### src/rtl/irrig_scheduler_if.sv
// irrig_scheduler_if: raw field sensors and fertilize request in,
// irrigation command and fault levels out.
interface irrig_scheduler_if;
   logic [1:0] Us;
   logic       Ta;
   logic       Nv1;
   logic       Nv0;
   logic       Adub_req;
   logic       Asp;
   logic       Got;
   logic       Adub;
   logic       Falha;

   modport master (
      output Us, Ta, Nv1, Nv0, Adub_req,
      input  Asp, Got, Adub, Falha
   );

   modport slave (
      input  Us, Ta, Nv1, Nv0, Adub_req,
      output Asp, Got, Adub, Falha
   );
endinterface

### src/rtl/irrig_scheduler.sv
// irrig_scheduler: debounces field sensors and decides between
// sprinkler and drip runs, with run/cool-down timers and fault lockout.
module irrig_scheduler #(
   parameter int DEB_CYC   = 8,
   parameter int MAX_IRR   = 1000,
   parameter int PAUSE_CYC = 200,
   parameter int CNT_W     = 16
) (
   input  logic              clk,
   input  logic              reset,
   irrig_scheduler_if.slave  bus
);

   localparam int DW = $clog2(DEB_CYC + 1);

   typedef struct packed {
      logic [1:0]    filt;
      logic [1:0]    cand;
      logic [DW-1:0] cnt;
   } deb_t;

   typedef enum logic [2:0] {
      S_IDLE,
      S_ASP,
      S_GOT,
      S_PAUSA,
      S_FALHA
   } state_t;

   // Channel 0 is Us; 1..3 are Ta, Nv1, Nv0 padded to 2 bits.
   logic [1:0] raw   [4];
   deb_t       deb_q [4];
   deb_t       deb_d [4];

   state_t           state_q, state_d;
   logic [CNT_W-1:0] timer_q, timer_d;
   logic             adub_pend_q, adub_pend_d;
   logic             adub_q, adub_d;
   logic             asp_q, asp_d;
   logic             got_q, got_d;
   logic             falha_q, falha_d;

   logic [1:0] us_f;
   logic       ta_f;
   logic       empty;
   logic       fault;
   logic       run_end;
   logic       pause_end;
   logic       start;

   // A candidate must repeat DEB_CYC samples in a row to replace
   // the filtered value; any other sample restarts the count.
   function automatic deb_t deb_step(deb_t cur, logic [1:0] smp);
      deb_t nxt;
      nxt = cur;
      if (smp == cur.filt) begin
         nxt.cnt = '0;
      end else if (cur.cnt != '0 && smp == cur.cand) begin
         if (cur.cnt >= DW'(DEB_CYC - 1)) begin
            nxt.filt = smp;
            nxt.cnt  = '0;
         end else begin
            nxt.cnt = cur.cnt + DW'(1);
         end
      end else begin
         nxt.cand = smp;
         if (DEB_CYC <= 1) begin
            nxt.filt = smp;
            nxt.cnt  = '0;
         end else begin
            nxt.cnt = DW'(1);
         end
      end
      return nxt;
   endfunction

   // Debounce next-state for every sensor channel.
   always_comb begin
      raw[0] = bus.Us;
      raw[1] = {1'b0, bus.Ta};
      raw[2] = {1'b0, bus.Nv1};
      raw[3] = {1'b0, bus.Nv0};
      for (int i = 0; i < 4; i++) begin
         deb_d[i] = deb_step(deb_q[i], raw[i]);
      end
   end

   // Debounce registers; tank levels reset to full, others to zero.
   always_ff @(posedge clk or negedge reset) begin
      if (!reset) begin
         for (int i = 0; i < 4; i++) begin
            deb_q[i] <= deb_t'{
               filt: (i >= 2) ? 2'b01 : 2'b00,
               cand: (i >= 2) ? 2'b01 : 2'b00,
               cnt:  '0
            };
         end
      end else begin
         for (int i = 0; i < 4; i++) begin
            deb_q[i] <= deb_d[i];
         end
      end
   end

   // Filtered conditions that drive every decision.
   always_comb begin
      us_f      = deb_q[0].filt;
      ta_f      = deb_q[1].filt != 2'b00;
      empty     = deb_q[2].filt == 2'b00 &&
                  deb_q[3].filt == 2'b00;
      fault     = us_f == 2'b11;
      run_end   = timer_q == CNT_W'(MAX_IRR - 1);
      pause_end = timer_q == CNT_W'(PAUSE_CYC - 1);
   end

   // Next state, timer, fertilize bookkeeping and output decode.
   always_comb begin
      state_d = state_q;
      unique case (state_q)
         S_IDLE: begin
            if (fault) begin
               state_d = S_FALHA;
            end else if (us_f == 2'b10 && !empty) begin
               state_d = ta_f ? S_GOT : S_ASP;
            end
         end
         S_ASP, S_GOT: begin
            if (fault) begin
               state_d = S_FALHA;
            end else if (us_f == 2'b00 || empty || run_end) begin
               state_d = S_PAUSA;
            end
         end
         S_PAUSA: begin
            if (fault) begin
               state_d = S_FALHA;
            end else if (pause_end) begin
               state_d = S_IDLE;
            end
         end
         S_FALHA: begin
            if (!fault && pause_end) begin
               state_d = S_IDLE;
            end
         end
         default: state_d = S_IDLE;
      endcase

      // In lockout the timer counts only clean (non-fault) cycles.
      timer_d = timer_q;
      if (state_d != state_q) begin
         timer_d = '0;
      end else if (state_q == S_FALHA && fault) begin
         timer_d = '0;
      end else if (!(&timer_q)) begin
         timer_d = timer_q + CNT_W'(1);
      end

      start = state_q == S_IDLE &&
              (state_d == S_ASP || state_d == S_GOT);

      adub_pend_d = (adub_pend_q & ~start) | bus.Adub_req;

      adub_d = adub_q;
      if (start) begin
         adub_d = adub_pend_q | bus.Adub_req;
      end else if (state_d != state_q &&
                   (state_d == S_PAUSA || state_d == S_FALHA)) begin
         adub_d = 1'b0;
      end

      asp_d   = state_d == S_ASP;
      got_d   = state_d == S_GOT;
      falha_d = state_d == S_FALHA;
   end

   // State, timer and registered outputs.
   always_ff @(posedge clk or negedge reset) begin
      if (!reset) begin
         state_q     <= S_IDLE;
         timer_q     <= '0;
         adub_pend_q <= 1'b0;
         adub_q      <= 1'b0;
         asp_q       <= 1'b0;
         got_q       <= 1'b0;
         falha_q     <= 1'b0;
      end else begin
         state_q     <= state_d;
         timer_q     <= timer_d;
         adub_pend_q <= adub_pend_d;
         adub_q      <= adub_d;
         asp_q       <= asp_d;
         got_q       <= got_d;
         falha_q     <= falha_d;
      end
   end

   assign bus.Asp   = asp_q;
   assign bus.Got   = got_q;
   assign bus.Adub  = adub_q;
   assign bus.Falha = falha_q;

endmodule
### src/flat_wrapper.sv
// flat-port wrapper written by rule: the top's interface ports become plain ports
module irrig_scheduler_flat 
#(
   parameter int DEB_CYC   = 8,
   parameter int MAX_IRR   = 1000,
   parameter int PAUSE_CYC = 200,
   parameter int CNT_W     = 16
)
  (clk, reset, bus_Us, bus_Ta, bus_Nv1, bus_Nv0, bus_Adub_req, bus_Asp, bus_Got, bus_Adub, bus_Falha);
  irrig_scheduler_if bus_i ();
  input  logic clk;
  input  logic reset;
  input wire logic [$bits(bus_i.Us)-1:0] bus_Us;
  input wire logic [$bits(bus_i.Ta)-1:0] bus_Ta;
  input wire logic [$bits(bus_i.Nv1)-1:0] bus_Nv1;
  input wire logic [$bits(bus_i.Nv0)-1:0] bus_Nv0;
  input wire logic [$bits(bus_i.Adub_req)-1:0] bus_Adub_req;
  output wire logic [$bits(bus_i.Asp)-1:0] bus_Asp;
  output wire logic [$bits(bus_i.Got)-1:0] bus_Got;
  output wire logic [$bits(bus_i.Adub)-1:0] bus_Adub;
  output wire logic [$bits(bus_i.Falha)-1:0] bus_Falha;
  assign bus_i.Us = bus_Us;
  assign bus_i.Ta = bus_Ta;
  assign bus_i.Nv1 = bus_Nv1;
  assign bus_i.Nv0 = bus_Nv0;
  assign bus_i.Adub_req = bus_Adub_req;
  assign bus_Asp = bus_i.Asp;
  assign bus_Got = bus_i.Got;
  assign bus_Adub = bus_i.Adub;
  assign bus_Falha = bus_i.Falha;
  irrig_scheduler #(.DEB_CYC(DEB_CYC), .MAX_IRR(MAX_IRR), .PAUSE_CYC(PAUSE_CYC), .CNT_W(CNT_W)) u_core (.clk(clk), .reset(reset), .bus(bus_i));
endmodule
### config.mk
export PLATFORM = ihp-sg13g2
export DESIGN_NAME = irrig_scheduler_flat
export DESIGN_NICKNAME = d
export VERILOG_FILES = /design/src/rtl/irrig_scheduler_if.sv /design/src/rtl/irrig_scheduler.sv /design/src/flat_wrapper.sv
export SDC_FILE = /design/constraint.sdc
export NUM_CORES = 1
export LEC_CHECK = 0
export ABC_CLOCK_PERIOD_IN_PS = 1100
export BUFFER_PORTS_ARGS = -buffer_cell sg13g2_buf_4
export CORE_MARGIN = 20
export CORE_UTILIZATION = 54
export DETAILED_ROUTE_END_ITERATION = 7
export GPL_ROUTABILITY_DRIVEN = 0
export MAX_ROUTING_LAYER = Metal4
export PLACE_DENSITY = 0.85
export SLEW_MARGIN = 20
export SYNTH_ARGS = -nofsm -noshare
export SYNTH_HDL_FRONTEND = slang
export SYNTH_SLANG_ARGS = --single-unit
### constraint.sdc
create_clock -name clk -period 1.1 [get_ports clk]
set_input_delay 0.055 -clock clk [delete_from_list [all_inputs] [get_ports clk]]
set_output_delay 0.055 -clock clk [all_outputs]
set_load 0.05 [all_outputs]
After elaboration in Yosys (flattened, before gate mapping)
Cells that the tools add are included.
{"block": "totals", "out_inout_bits": 4, "word_cells": 123, "ff_bits": 50}
{"block": "classes", "eq_ne": 22, "order_cmp": 4, "addsub": 5, "n_bitwise": 12, "n_mux": 26, "n_reduce_logical": 35}
{"op": "16-bit 2-to-1 mux", "n": 3}
{"op": "4-bit 2-to-1 mux", "n": 12}
{"op": "3-bit 2-to-1 mux", "n": 7}
{"op": "16-bit by 1-bit adder with 16-bit output, second input constant", "n": 1}
{"op": "4-bit by 1-bit adder with 4-bit output, second input constant", "n": 4}
{"op": "16-bit by 10-bit == test with 1-bit output, second input constant", "n": 1}
{"op": "16-bit by 8-bit == test with 1-bit output, second input constant", "n": 1}
{"op": "4-bit by 3-bit greater-or-equal comparator with 1-bit output, second input constant", "n": 4}
{"op": "16-bit AND reduction", "n": 1}
{"op": "4-bit nonzero test", "n": 4}
{"op": "3-bit by 2-bit == test with 1-bit output, second input constant", "n": 4}
{"op": "3-bit one-hot mux with 4 select lines", "n": 1}
{"op": "3-bit AND reduction", "n": 4}
{"op": "1-bit logical AND", "n": 10}
{"op": "1-bit inverter", "n": 9}
{"op": "2-bit AND reduction", "n": 4}
{"op": "1-bit == test", "n": 6}
{"op": "3-bit by 1-bit == test with 1-bit output, second input constant", "n": 2}
{"op": "3-bit == test, second input constant", "n": 2}
{"op": "2-bit zero test", "n": 3}
{"op": "2-bit == test", "n": 2}
{"op": "2-bit == test, second input constant", "n": 2}
{"op": "1-bit logical OR", "n": 4}
{"op": "3-bit zero test", "n": 1}
{"op": "other kinds (9)", "n": 12}

Longest topological paths before layout
Gate-level depths: netlist of run 1.
{"block": "logic_depth", "depth_word": 13, "depth_mapped": 9, "depth_no_buf": 6}

Worst setup path before layout of run 1
Ideal clock, no wire load.
{"block": "synth_path", "path_kind": "register -> register", "startpoint": "reg, netlist name u_core.bus.Falha", "endpoint": "reg u_core.timer_q[2]", "stages_incl_launch_ff": 10, "arrival_ps": 1147, "n_path_buf": 3, "setup_slack_ps": -167, "setup_ps": 120, "required_ps": 980, "period_less_slack_ps": 1267, "cell_sequence": "dfrbpq_1 buf_2 a21o_1 nor2_1 o21ai_1 and2_1 nand4_1 buf_4 buf_16 nor2_2"}
{"element": "to (signal assigned)", "line_no": "irrig_scheduler.sv:189", "source": "timer_q <= timer_d;"}
{"element": "to (decl)", "line_no": "irrig_scheduler.sv:36", "source": "logic [CNT_W-1:0] timer_q, timer_d;"}

Worst setup path after layout of run 1
{"block": "layout_path", "startpoint": "reg u_core.deb_q, in the netlist u_core.us_f[1]", "endpoint": "reg u_core.timer_q[8]"}
{"block": "layout_between", "elab_chain_cells": 8, "elab_cells_between_ends": 20}
{"element": "from (decl)", "line_no": "irrig_scheduler.sv:32", "source": "deb_t deb_q [4];"}
{"element": "from (signal, indexed assignment)", "line_no": "irrig_scheduler.sv:92", "source": "deb_q[i] <= deb_t'{"}
{"element": "from (signal, indexed assignment)", "line_no": "irrig_scheduler.sv:100", "source": "deb_q[i] <= deb_d[i];"}
{"element": "2-bit zero test", "line_no": "irrig_scheduler.sv:130", "source": "end else if (us_f == 2'b00 || empty || run_end) begin"}
{"element": "1-bit logical OR (2 in series)", "line_no": "irrig_scheduler.sv:130"}
{"element": "3-bit 2-to-1 mux", "line_no": "irrig_scheduler.sv:130"}
{"element": "3-bit 2-to-1 mux", "line_no": "irrig_scheduler.sv:128", "source": "if (fault) begin"}
{"element": "3-bit one-hot mux with 4 select lines", "line_no": "irrig_scheduler.sv:119", "source": "unique case (state_q)"}
{"element": "3-bit != test", "line_no": "irrig_scheduler.sv:151", "source": "if (state_d != state_q) begin"}
{"element": "3-bit by 1-bit != test with 1-bit output (no line) or 16-bit 2-to-1 mux (tied branches)"}
Several ways; a longest one is shown, not always the timed one.
A chain may end at the register's enable or synchronous reset.

==> metrics, run 1 <==
status=complete, but fails checks; violated checks=negative setup slack; H-tree depth=3; leak pwr=180 nW; CP startpoint kind=register; first-pass GRT wire length=13400 um; TritonCTS clock tree=built; drc violations=0; post-synthesis sequential area ratio=0.496; Max-Cap Viols=0; Cells after Synth=258; # rows=23; vias in the first global route=2240; Tightest Pin Transition=around 0.22 ns; total core area=7850 um2; Worst Path Max Fanout=8; nature of the critical path endpoint=register; num tapcells=0; Mapped Nets=266; register bit count reported by yosys=45; power per cell area=735 nW/um2; Initial Util=0.566; Period Utilization, post-route=1.10; mapped cell area=between 4000 and 5000 um2; peak supply drop=7.28 mV; Area Growth Syn to Fin=27.3%; area leader, netlist=dfrbpq_1; root buf cell=buf_4; cell depth of the worst flop-to-flop path=8; reg2reg start=u_core.us_f[1]; worst-skew pair later-pin latency=0.23 ns; wl on Metal2=4540 um; placed cell area=5250 um2; Layout Nets=~390; Final ANT Viol Nets=0; register area=2230 um2; FF-to-FF End=u_core.timer_q[8]; DP HPWL=5980 um; WL per Instance=21.1 um; Hold WC Path Type=input port to async pin; fin area=5660 um2; YS warnings=1; vias post-DR=2325; family with the most delay on the worst path=simple AND/OR/NAND/NOR gates; Die W=131 um; total CTS buffers=9; Avg Inst Size Synth=between 15 and 20 um2; Synth cell types=35; multi-input combinational cell area=2120 um2; Clock Tree Buf Depth=2; WHS=0.0339 ns; DRT Wirelength=~8000 um; Sinks on Clock Net=45; Buffers on Ports=11; Yosys top cell area share=0.496; drt pass-1 iters=4; Boundary Pins=12; initial antenna violation count=0; Final setup viols=20; main flop type after synthesis=dfrbpq_1; CP Class=register to register; fin worst setup slack=-0.113 ns; clk_skew=0.00660 ns; via/cell ratio=6.04; worst path buffer plus inverter count=2; ranking of synthesized cells by area=dfrbpq_1, nor2_1, xor2_1, a21oi_1, nand2_1; Worst Path Arrival=1.32 ns; Die ar.=17100 um2; CP max stage delay=0.24 ns; Metal4 WL=about 570 um; fin crit period=roughly 1.2 ns; Slew headroom=0.910; Final Hold Vio Count=0; Clk pin slew, worst setup/hold paths=roughly 0.050 ns; chip height=131 um; max-fanout violation count=0; ANT cells=0; Max Fclk=825 MHz; Metal3 wire length=a little over 3000 um; r2r setup slk=-0.11 ns; RSZ-0062 raised after global routing=yes; largest net degree at the start of global routing=9; Fill cells=330; Max Slew Vio Count=0; worst-path cell chain=nor2_1 > or2_1 > o21ai_1 > and2_1 > nand4_1 > buf_8 > buf_16 > nor2_2; share of layout cells above drive strength 1=0.200; global-route usage over all layers=0.0955; initial drt markers=169; slowest CP cell=dfrbpq_2; Critical Path RT=1.21 ns; grt total ovfl=0
sequential cells by signal, summed over array words and instances, names as in the netlist:
register	flops
u_core.adub_pend_q	1
u_core.bus.Adub	1
u_core.bus.Asp	1
u_core.bus.Falha	1
u_core.bus.Got	1
u_core.deb_q	20
u_core.state_q	2
u_core.timer_q	16
u_core.us_f	2
stage by stage:
step | instances | util | setup slack, ns | setup TNS, ns | total power [mW]
2_1_floorplan | 258 | - | -0.0479 | -0.471 | 3.05
3_3_place_gp | 354 | 0.669 | -0.0718 | -0.932 | 3.34
3_5_place_dp | 354 | 0.669 | -0.118 | -1.71 | 3.38
4_1_cts | 381 | 0.710 | -0.105 | -1.50 | 4.15
5_1_grt | 385 | 0.721 | -0.189 | -3.45 | 4.32
6_report | 385 | 0.721 | -0.113 | -1.76 | 4.16
power breakdown:
| group | switching [mW] | total (mW) | internal (mW) |
|---|---|---|---|
| Sequential | 0.106 | 2.52 | 2.42 |
| Clock | 0.369 | 0.719 | 0.350 |
| Combinational | 0.406 | 0.917 | 0.511 |
| Total | 0.881 | 4.16 | 3.28 |
synthesized netlist by cell type (5+ instances only):
master    number
xnor2_1        9
nor4_1         5
nand2b_1      12
nand3_1       10
xor2_1        12
a21o_1         5
o21ai_1       12
and2_1         7
dfrbpq_1      45
nor2_2         9
nor2b_1        7
inv_1          6
nand2_1       18
a21oi_1       16
nand4_1       12
nor2_1        29
or2_1          5
final cells by class:
type / instances / share of cell area
sequential: 45 / 0.394
multi-input combinational: 201 / 0.374
timing repair buffer: 117 / 0.195
clock buffer: 13 / 0.0282
inverter: 6 / 0.00577
clock inverter: 3 / 0.00289
logic make-up (layout without fill, tap and decap cells):
logic type	Yosys count	count (layout)	share of synthesized area
muxes	4	4	0.0163
and+or+nand+nor	135	135	0.289
DFF	45	45	0.496
buffers and inverters	12	139	0.0355
xor gates and xnor gates	21	21	0.0686
AOI/OAI and AO/OA	41	41	0.0943
worst max-delay path by stage:
stage / from / to / slack [ns] / cells past startpoint
floorplan: u_core.state_q[1] / u_core.timer_q[6] / -0.05 / 9
global placement: u_core.timer_q[7] / u_core.timer_q[1] / -0.07 / 8
detailed placement: u_core.us_f[1] / u_core.timer_q[13] / -0.12 / 7
CTS: u_core.timer_q[6] / u_core.timer_q[8] / -0.10 / 8
global route: u_core.us_f[1] / u_core.timer_q[11] / -0.19 / 7
finish: u_core.us_f[1] / u_core.timer_q[8] / -0.11 / 8
layer usage:
metal   GRT usage  vias up  part of all wire
Metal3     0.0920      101              0.37
Metal1          -     1191                 -
Metal2      0.196     1033              0.56
Metal4          0        0             0.070
Metal5          -        -                 0
cell usage in the layout (no fill, tap or decap), types with 7 or more instances in the layout:
| cell | Yosys | final |
|---|---|---|
| buf_1 | 0 | 91 |
| dfrbpq_1 | 45 | 30 |
| nor2_1 | 29 | 24 |
| buf_4 | 1 | 20 |
| nand2_1 | 18 | 17 |
| a21oi_1 | 16 | 15 |
| dfrbpq_2 | 0 | 15 |
| nor2_2 | 9 | 14 |
| nand2b_1 | 12 | 12 |
| nand4_1 | 12 | 12 |
| o21ai_1 | 12 | 12 |
| xor2_1 | 12 | 12 |
| nand3_1 | 10 | 10 |
| inv_1 | 6 | 9 |
| xnor2_1 | 9 | 9 |
| buf_2 | 2 | 9 |
| and2_1 | 7 | 7 |
| nor2b_1 | 7 | 7 |
timing repair:
item,4_1_cts,5_1_grt
gates resized for setup,12,13
endpoints found under the setup margin,21,23
hold buffers,4,0
gates cloned,0,0
endpoints found under the hold margin,5,0
setup buffers,7,5
pin swaps,21,19
No activity file was read; power rests on OpenSTA's default activity.
==> run 2: changes to the inputs <==
--- a/config.mk
+++ b/config.mk
@@ -5,12 +5,12 @@
 export SDC_FILE = /design/constraint.sdc
 export NUM_CORES = 1
 export LEC_CHECK = 0
+export ABC_AREA = 1
 export ABC_CLOCK_PERIOD_IN_PS = 1100
 export BUFFER_PORTS_ARGS = -buffer_cell sg13g2_buf_4
 export CORE_MARGIN = 20
-export CORE_UTILIZATION = 54
+export CORE_UTILIZATION = 53
 export DETAILED_ROUTE_END_ITERATION = 7
-export GPL_ROUTABILITY_DRIVEN = 0
 export MAX_ROUTING_LAYER = Metal4
 export PLACE_DENSITY = 0.85
 export SLEW_MARGIN = 20
==> run 2 against run 1 <==
  * The run still ends with negative setup slack unresolved
  * Non-clock buffer count is 22 lower
  * Via count fell by 13%
  * Wire length decreased by 13%
  * Critical path depth is 4 higher
  * Count of clock-buffer cells in the layout stayed put
  * Register-to-register slack got worse by 0.11 ns
  * Sequential share of layout area up 2.8 points
  * Worst hold slack barely moved
  * Global-route usage shrank 0.69 points
  * Cell area decreased by 7.5%
  * Area after synthesis down 7.4%
  * Final cell count down 3.1%
  * Largest cell class unchanged
  * Largest power group unchanged
==> metrics, run 2 <==
largest net degree at the start of global routing=9 (unchanged); ranking of synthesized cells by area=dfrbpq_1, nand2_1, nor2_1, a21oi_1, inv_1; RSZ-0062 raised after global routing=yes; num tapcells=0 (unchanged); CP max stage delay=0.19 ns (-0.05 ns); Final setup viols=19 (-5.0%); power per cell area=821 nW/um2 (+12%); Period Utilization, post-route=1.20 (+0.0957); chip height=128 um (-2.0%); reg2reg start=u_core.timer_q[1]; family with the most delay on the worst path=simple AND/OR/NAND/NOR gates; Max-Cap Viols=0 (unchanged); HP Start=bus_Ta; commonest non-fill, non-tap cell in the layout=buf_1; # rows=22 (-4.3%); post-synthesis sequential area ratio=0.536 (+0.0396); Final ANT Viol Nets=0 (unchanged); max reg flops=20 (unchanged); Hold WC Path Type=input port to register; global-route usage over all layers=0.0886 (-0.00687); worst path buffer plus inverter count=4 (+2); commonest cells after routing, fill and taps aside=buf_1, nand2_1, inv_1, dfrbpq_1, nor2_1; Die ar.=16400 um2 (-3.9%); violated checks=negative setup slack; Area Growth Syn to Fin=27.2%; mapped cell area=4120 um2 (-7.4%); drt pass-1 iters=4 (unchanged); Commonest cells post-synth=nand2_1, dfrbpq_1, inv_1; register bit count reported by yosys=45 (unchanged); main flop type after synthesis=dfrbpq_1; Max Slew Vio Count=0 (unchanged); Max Fclk=759 MHz (-8.0%); Worst Path Max Fanout=4 (-4); worst-path cell chain=nand3_1 > buf_4 > buf_2 > nor2_2 > nand4_1 > buf_2 > nor3_2 > nand4_1 > buf_4 > nand2_2 > xor2_1 > nor2_1; max-fanout violation count=0 (unchanged); Critical Path RT=1.22 ns (about the same); Tightest Pin Transition=0.198 ns (-0.0268 ns); final std cells w/o fill=373 (-3.1%); Cells after Synth=266 (+3.1%); slowest CP cell=dfrbpq_2; TritonCTS clock tree=built; DP HPWL=5500 um (-7.9%); total core area=7300 um2 (-6.9%); via/cell ratio=5.40 (-11%); fin crit period=1.32 ns (+0.105 ns); Mapped Nets=274 (+3.0%); Setup TNS Final=-3.40 ns (-1.65 ns); total power=4.30 mW (+3.3%); peak supply drop=14.6 mV (+100%); placed cell area=4840 um2 (-7.6%); placed cell count=353 (-0.28%); first-pass GRT wire length=11600 um (-14%); clk_skew=0.00523 ns (-0.00136 ns); Sinks on Clock Net=45 (unchanged); Avg Inst Size Synth=15.5 um2 (-10%); area leader, netlist=dfrbpq_1; leak pwr=163 nW (-9.9%); fin area=5230 um2 (-7.5%); root buf cell=buf_4; worst-skew pair later-pin latency=0.23 ns (about the same); Buffers on Ports=11 (unchanged); Slew headroom=0.921 (+0.0107); top-count cell post-synth=nand2_1; WL per Instance=19.0 um (-10%); Final Hold Vio Count=0 (unchanged); Boundary Pins=12 (unchanged); YS warnings=1 (unchanged); total CTS buffers=9 (unchanged); fin worst setup slack=-0.218 ns (-0.105 ns); Clock Tree Buf Depth=2 (unchanged); H-tree depth=3 (unchanged); nature of the critical path endpoint=register; share of layout cells above drive strength 1=0.188 (-0.0123); vias post-DR=2015 (-13%); CP Class=register to register; Worst Path Arrival=1.44 ns (+0.12 ns); crit path from=u_core.timer_q[1]; Largest Register=u_core.deb_q; Fill cells=336 (+1.8%); ANT cells=0 (unchanged); Layout Nets=376 (-3.1%); status=complete, but fails checks; DP Worst Slack=-0.239 ns (-0.121 ns); initial antenna violation count=0 (unchanged); Synth cell types=21 (-40%); drc violations=0 (unchanged); Top Registers=u_core.deb_q x20, u_core.timer_q x16; grt total ovfl=0 (unchanged); Clk pin slew, worst setup/hold paths=0.05 ns (about the same); CP startpoint kind=register; Die W=128 um (-2.0%); WHS=0.0341 ns (+0.000206 ns); DRT Wirelength=7070 um (-13%); RePlAce Congestion=0.584; Initial Util=0.563 (-0.00304); fin util=0.716 (-0.00475); vias in the first global route=2062 (-7.9%); initial drt markers=111 (-34%); Yosys top cell area share=0.536 (+0.0396)
[run 2: routing by layer]
| metal | GRT usage | vias up | wire length [um] |
|---|---|---|---|
| Metal5 | - | - | 0 |
| Metal4 | 0.00320 | 0 | 255 |
| Metal3 | 0.0916 | 54 | 2730 |
| Metal2 | 0.170 | 866 | 4090 |
| Metal1 | - | 1095 | - |
[run 2: worst paths after layout]
check                                    end  slack, ns  cells past startpoint
max in group asynchronous  u_core.timer_q[0]       0.74                      3
setup reg to reg           u_core.timer_q[6]      -0.22                     12
hold reg to reg             u_core.deb_q[16]       0.29                      1
hold / removal              u_core.deb_q[20]       0.03                      3
min in group asynchronous   u_core.deb_q[26]       0.15                      2
setup / recovery           u_core.timer_q[6]      -0.22                     12
[run 2: timing repair]
action	in CTS	in global routing
setup buffers	17	1
resized for setup	16	19
hold buffers	1	0
pin swaps	5	4
endpoints found under the hold margin	1	0
gates cloned	0	0
setup endpoints to repair	18	22
[run 2: kinds of logic (layout without fill, tap and decap cells)]
group,after synthesis,after routing,synth area share
simple gates,118,118,0.235
flops,45,45,0.536
buf+inv,42,149,0.0666
compound gates,41,41,0.0926
xor+xnor,20,20,0.0705
[run 2: report_power, final]
| group | switching [mW] | total, mW | internal (mW) |
|---|---|---|---|
| sequential | 0.0543 | 2.48 | 2.42 |
| combinational | 0.605 | 1.11 | 0.507 |
| clock | 0.361 | 0.710 | 0.349 |
| total | 1.02 | 4.30 | 3.28 |
[run 2: cell type report]
type                            count  area, um2  share of cell area
Sequential cell                    45       2210               0.423
Timing Repair Buffer               95        869               0.166
Clock buffer                       13        160              0.0305
Clock inverter                      3       16.3             0.00312
Inverter                           38        207              0.0395
Multi-Input combinational cell    179       1770               0.338
[run 2: worst min-delay path: cells and delay by family]
| family | cells | cell delay, ns |
|---|---|---|
| AOI/OAI and AO/OA | 1 | 0.05 |
| buffers and inverters | 1 | 0.06 |
| and+or+nand+nor | 1 | 0.06 |
==> run 3: changes to the inputs <==
--- a/config.mk
+++ b/config.mk
@@ -9,10 +9,10 @@
 export ABC_CLOCK_PERIOD_IN_PS = 1100
 export BUFFER_PORTS_ARGS = -buffer_cell sg13g2_buf_4
 export CORE_MARGIN = 20
-export CORE_UTILIZATION = 53
+export CORE_UTILIZATION = 40
 export DETAILED_ROUTE_END_ITERATION = 7
 export MAX_ROUTING_LAYER = Metal4
-export PLACE_DENSITY = 0.85
+export PLACE_DENSITY = 0.68
 export SLEW_MARGIN = 20
 export SYNTH_ARGS = -nofsm -noshare
 export SYNTH_HDL_FRONTEND = slang
==> run 3 against run 2 <==
  * The run still ends with negative setup slack unresolved
  * Total power is 1.4% lower
  * Sequential power is essentially flat
  * Die area increased by 22%
  * Combinational power down 5%
  * Clock power up 0.7%
  * Clock skew up 0.0016 ns
  * First-iteration DRC count is 33% lower
  * Cell area decreased by 0.97%
  * Non-clock buffer count down 6
  * Utilization is 19 points lower
  * Largest cell class unchanged
  * Highest routed layer unchanged
==> metrics, run 3 (synthesis results as in run 2) <==
root buf cell=buf_4; DP HPWL=4810 um (-13%); fin area=5180 um2 (-0.97%); vias in the first global route=1996 (-3.2%); Slew headroom=0.912 (-0.00906); WL per Instance=17.3 um (-8.7%); sw power=0.982 mW (-3.8%); worst-skew pair later-pin latency=0.23 ns (about the same); Clock Tree Buf Depth=2 (unchanged); RSZ-0062 raised after global routing=yes; largest net degree at the start of global routing=9 (unchanged); family with the most delay on the worst path=simple AND/OR/NAND/NOR gates; logic gate share of total power=0.248 (-0.011); final std cells w/o fill=367 (-1.6%); Final setup viols=17 (-2); max-fanout violation count=0 (unchanged); DRT Wirelength=6360 um (-10%); Buffers on Ports=11 (unchanged); Internal Pwr Total=3.26 mW (-0.64%); total core area=9910 um2 (+36%); Tightest Pin Transition=0.221 ns (+0.0227 ns); CP startpoint kind=register; Period Utilization, post-route=1.17 (-0.0241); global-route usage over all layers=0.0636 (-0.0250); drc violations=0 (unchanged); violated checks=negative setup slack; r2r setup slk=-0.19 ns (+0.03 ns); clock power share=0.169 (+0.004); H-tree depth=3 (unchanged); total CTS buffers=9 (unchanged); worst-path cell chain=nand3_1 > buf_4 > buf_1 > nor2_2 > nand4_1 > buf_2 > nor3_2 > nand4_1 > buf_4 > nand2_2 > xor2_1 > nor2_2; TritonCTS clock tree=built; num tapcells=0 (unchanged); first-pass GRT wire length=10500 um (-9.3%); CP max stage delay=0.19 ns (about the same); Max-Cap Viols=0 (unchanged); RePlAce Congestion=0.574 (-1.7%); # rows=26 (+18%); CP Class=register to register; fin worst setup slack=-0.191 ns (+0.0265 ns); slowest CP cell=dfrbpq_1; Area Growth Syn to Fin=25.9%; Max Fclk=774 MHz (+2.0%); Die ar.=20000 um2 (+22%); Max Slew Vio Count=0 (unchanged); drt pass-1 iters=4 (unchanged); Largest Register=u_core.deb_q; Worst Path Arrival=1.41 ns (-0.03 ns); grt total ovfl=0 (unchanged); nature of the critical path endpoint=register; initial antenna violation count=0 (unchanged); clk_skew=0.00687 ns (+0.00164 ns); switching part of the total power=0.232 (-0.00573); Final Hold Vio Count=0 (unchanged); fin util=0.523 (-0.193); Initial Util=0.415 (-0.148); Sinks on Clock Net=45 (unchanged); share of layout cells above drive strength 1=0.199 (+0.0112); Top Registers=u_core.deb_q x20, u_core.timer_q x16; commonest non-fill, non-tap cell in the layout=buf_1; WHS=0.0305 ns (-0.00364 ns); Die W=141 um (+10%); Critical Path RT=1.22 ns (about the same); Reg power frac=0.583 (+0.007); peak supply drop=9.07 mV (-38%); chip height=141 um (+10%); Clk pin slew, worst setup/hold paths=0.05 ns (about the same); placed cell area=4760 um2 (-1.8%); initial drt markers=74 (-33%); via/cell ratio=5.28 (-2.3%); fin crit period=1.29 ns (-0.0265 ns); vias post-DR=1936 (-3.9%); worst path buffer plus inverter count=4 (unchanged); status=complete, but fails checks; Layout Nets=370 (-1.6%); Hold WC Path Type=input port to register; ANT cells=0 (unchanged); Worst Path Max Fanout=5 (+1); max reg flops=20 (unchanged); power per cell area=818 nW/um2 (-0.41%); commonest cells after routing, fill and taps aside=buf_1, dfrbpq_1, inv_1; Boundary Pins=12 (unchanged); placed cell count=342 (-3.1%); leak pwr=321 nW (+97%); Final ANT Viol Nets=0 (unchanged)
==> run 3: cell types whose count changed in the layout (fill, tap and decap cells not counted), sizes merged <==
cell,previous run,this run
buf,107,101
==> run 3: worst paths after layout <==
check	from	to	depth (start not counted)
setup / recovery	u_core.timer_q[2]	u_core.timer_q[6]	12
hold / removal	bus_Us[1]	u_core.deb_q[29]	3
setup reg to reg	u_core.timer_q[2]	u_core.timer_q[6]	12
hold reg to reg	u_core.deb_q[8]	u_core.deb_q[8]	1
max in group asynchronous	reset	u_core.bus.Asp	3
min in group asynchronous	reset	u_core.deb_q[20]	1
==> run 3: cell type report <==
cell class                 instances  area, um2
clock buffer                      13        160
clock inverter                     3       16.3
fill                             572       4720
inverter                          38        209
multi-input combinational        179       1780
sequential                        45       2210
timing repair buffer              89        809
==> run 3: power groups by stage <==
stage	sequential, mW	combinational, mW	clock (mW)
3_5_place_dp	2.50	0.811	0
3_3_place_gp	2.50	0.793	0
6_report	2.47	1.05	0.715
4_1_cts	2.47	0.889	0.743
2_1_floorplan	2.55	0.456	0
5_1_grt	2.48	1.15	0.799
==> run 3: metrics by stage <==
stage	total power [mW]	setup WS, ns	setup TNS, ns
2_1_floorplan	3.00	-0.176	-2.12
3_3_place_gp	3.29	-0.205	-3.27
3_5_place_dp	3.31	-0.234	-3.75
4_1_cts	4.10	-0.155	-2.39
5_1_grt	4.43	-0.287	-4.59
6_report	4.24	-0.191	-2.91
==> run 3: timing repair <==
action | 4_1_cts | 5_1_grt
hold buffers | 1 | 0
cloned | 0 | 0
hold endpoints to repair | 1 | 0
setup buffers | 6 | 5
setup endpoints to repair | 18 | 21
resized for setup | 17 | 18
pin swaps | 5 | 6
==> run 3: tightest hold or removal path, stage by stage <==
cell and delay (ns):
buf_4 0.06, inv_1 0.05, o21ai_1 0.06
==> run 3: layer usage <==
metal | global-route usage | wire length (um)
Metal2 | 0.117 | 3580
Metal3 | 0.0712 | 2710
Metal4 | 0 | 70
Metal5 | - | 0
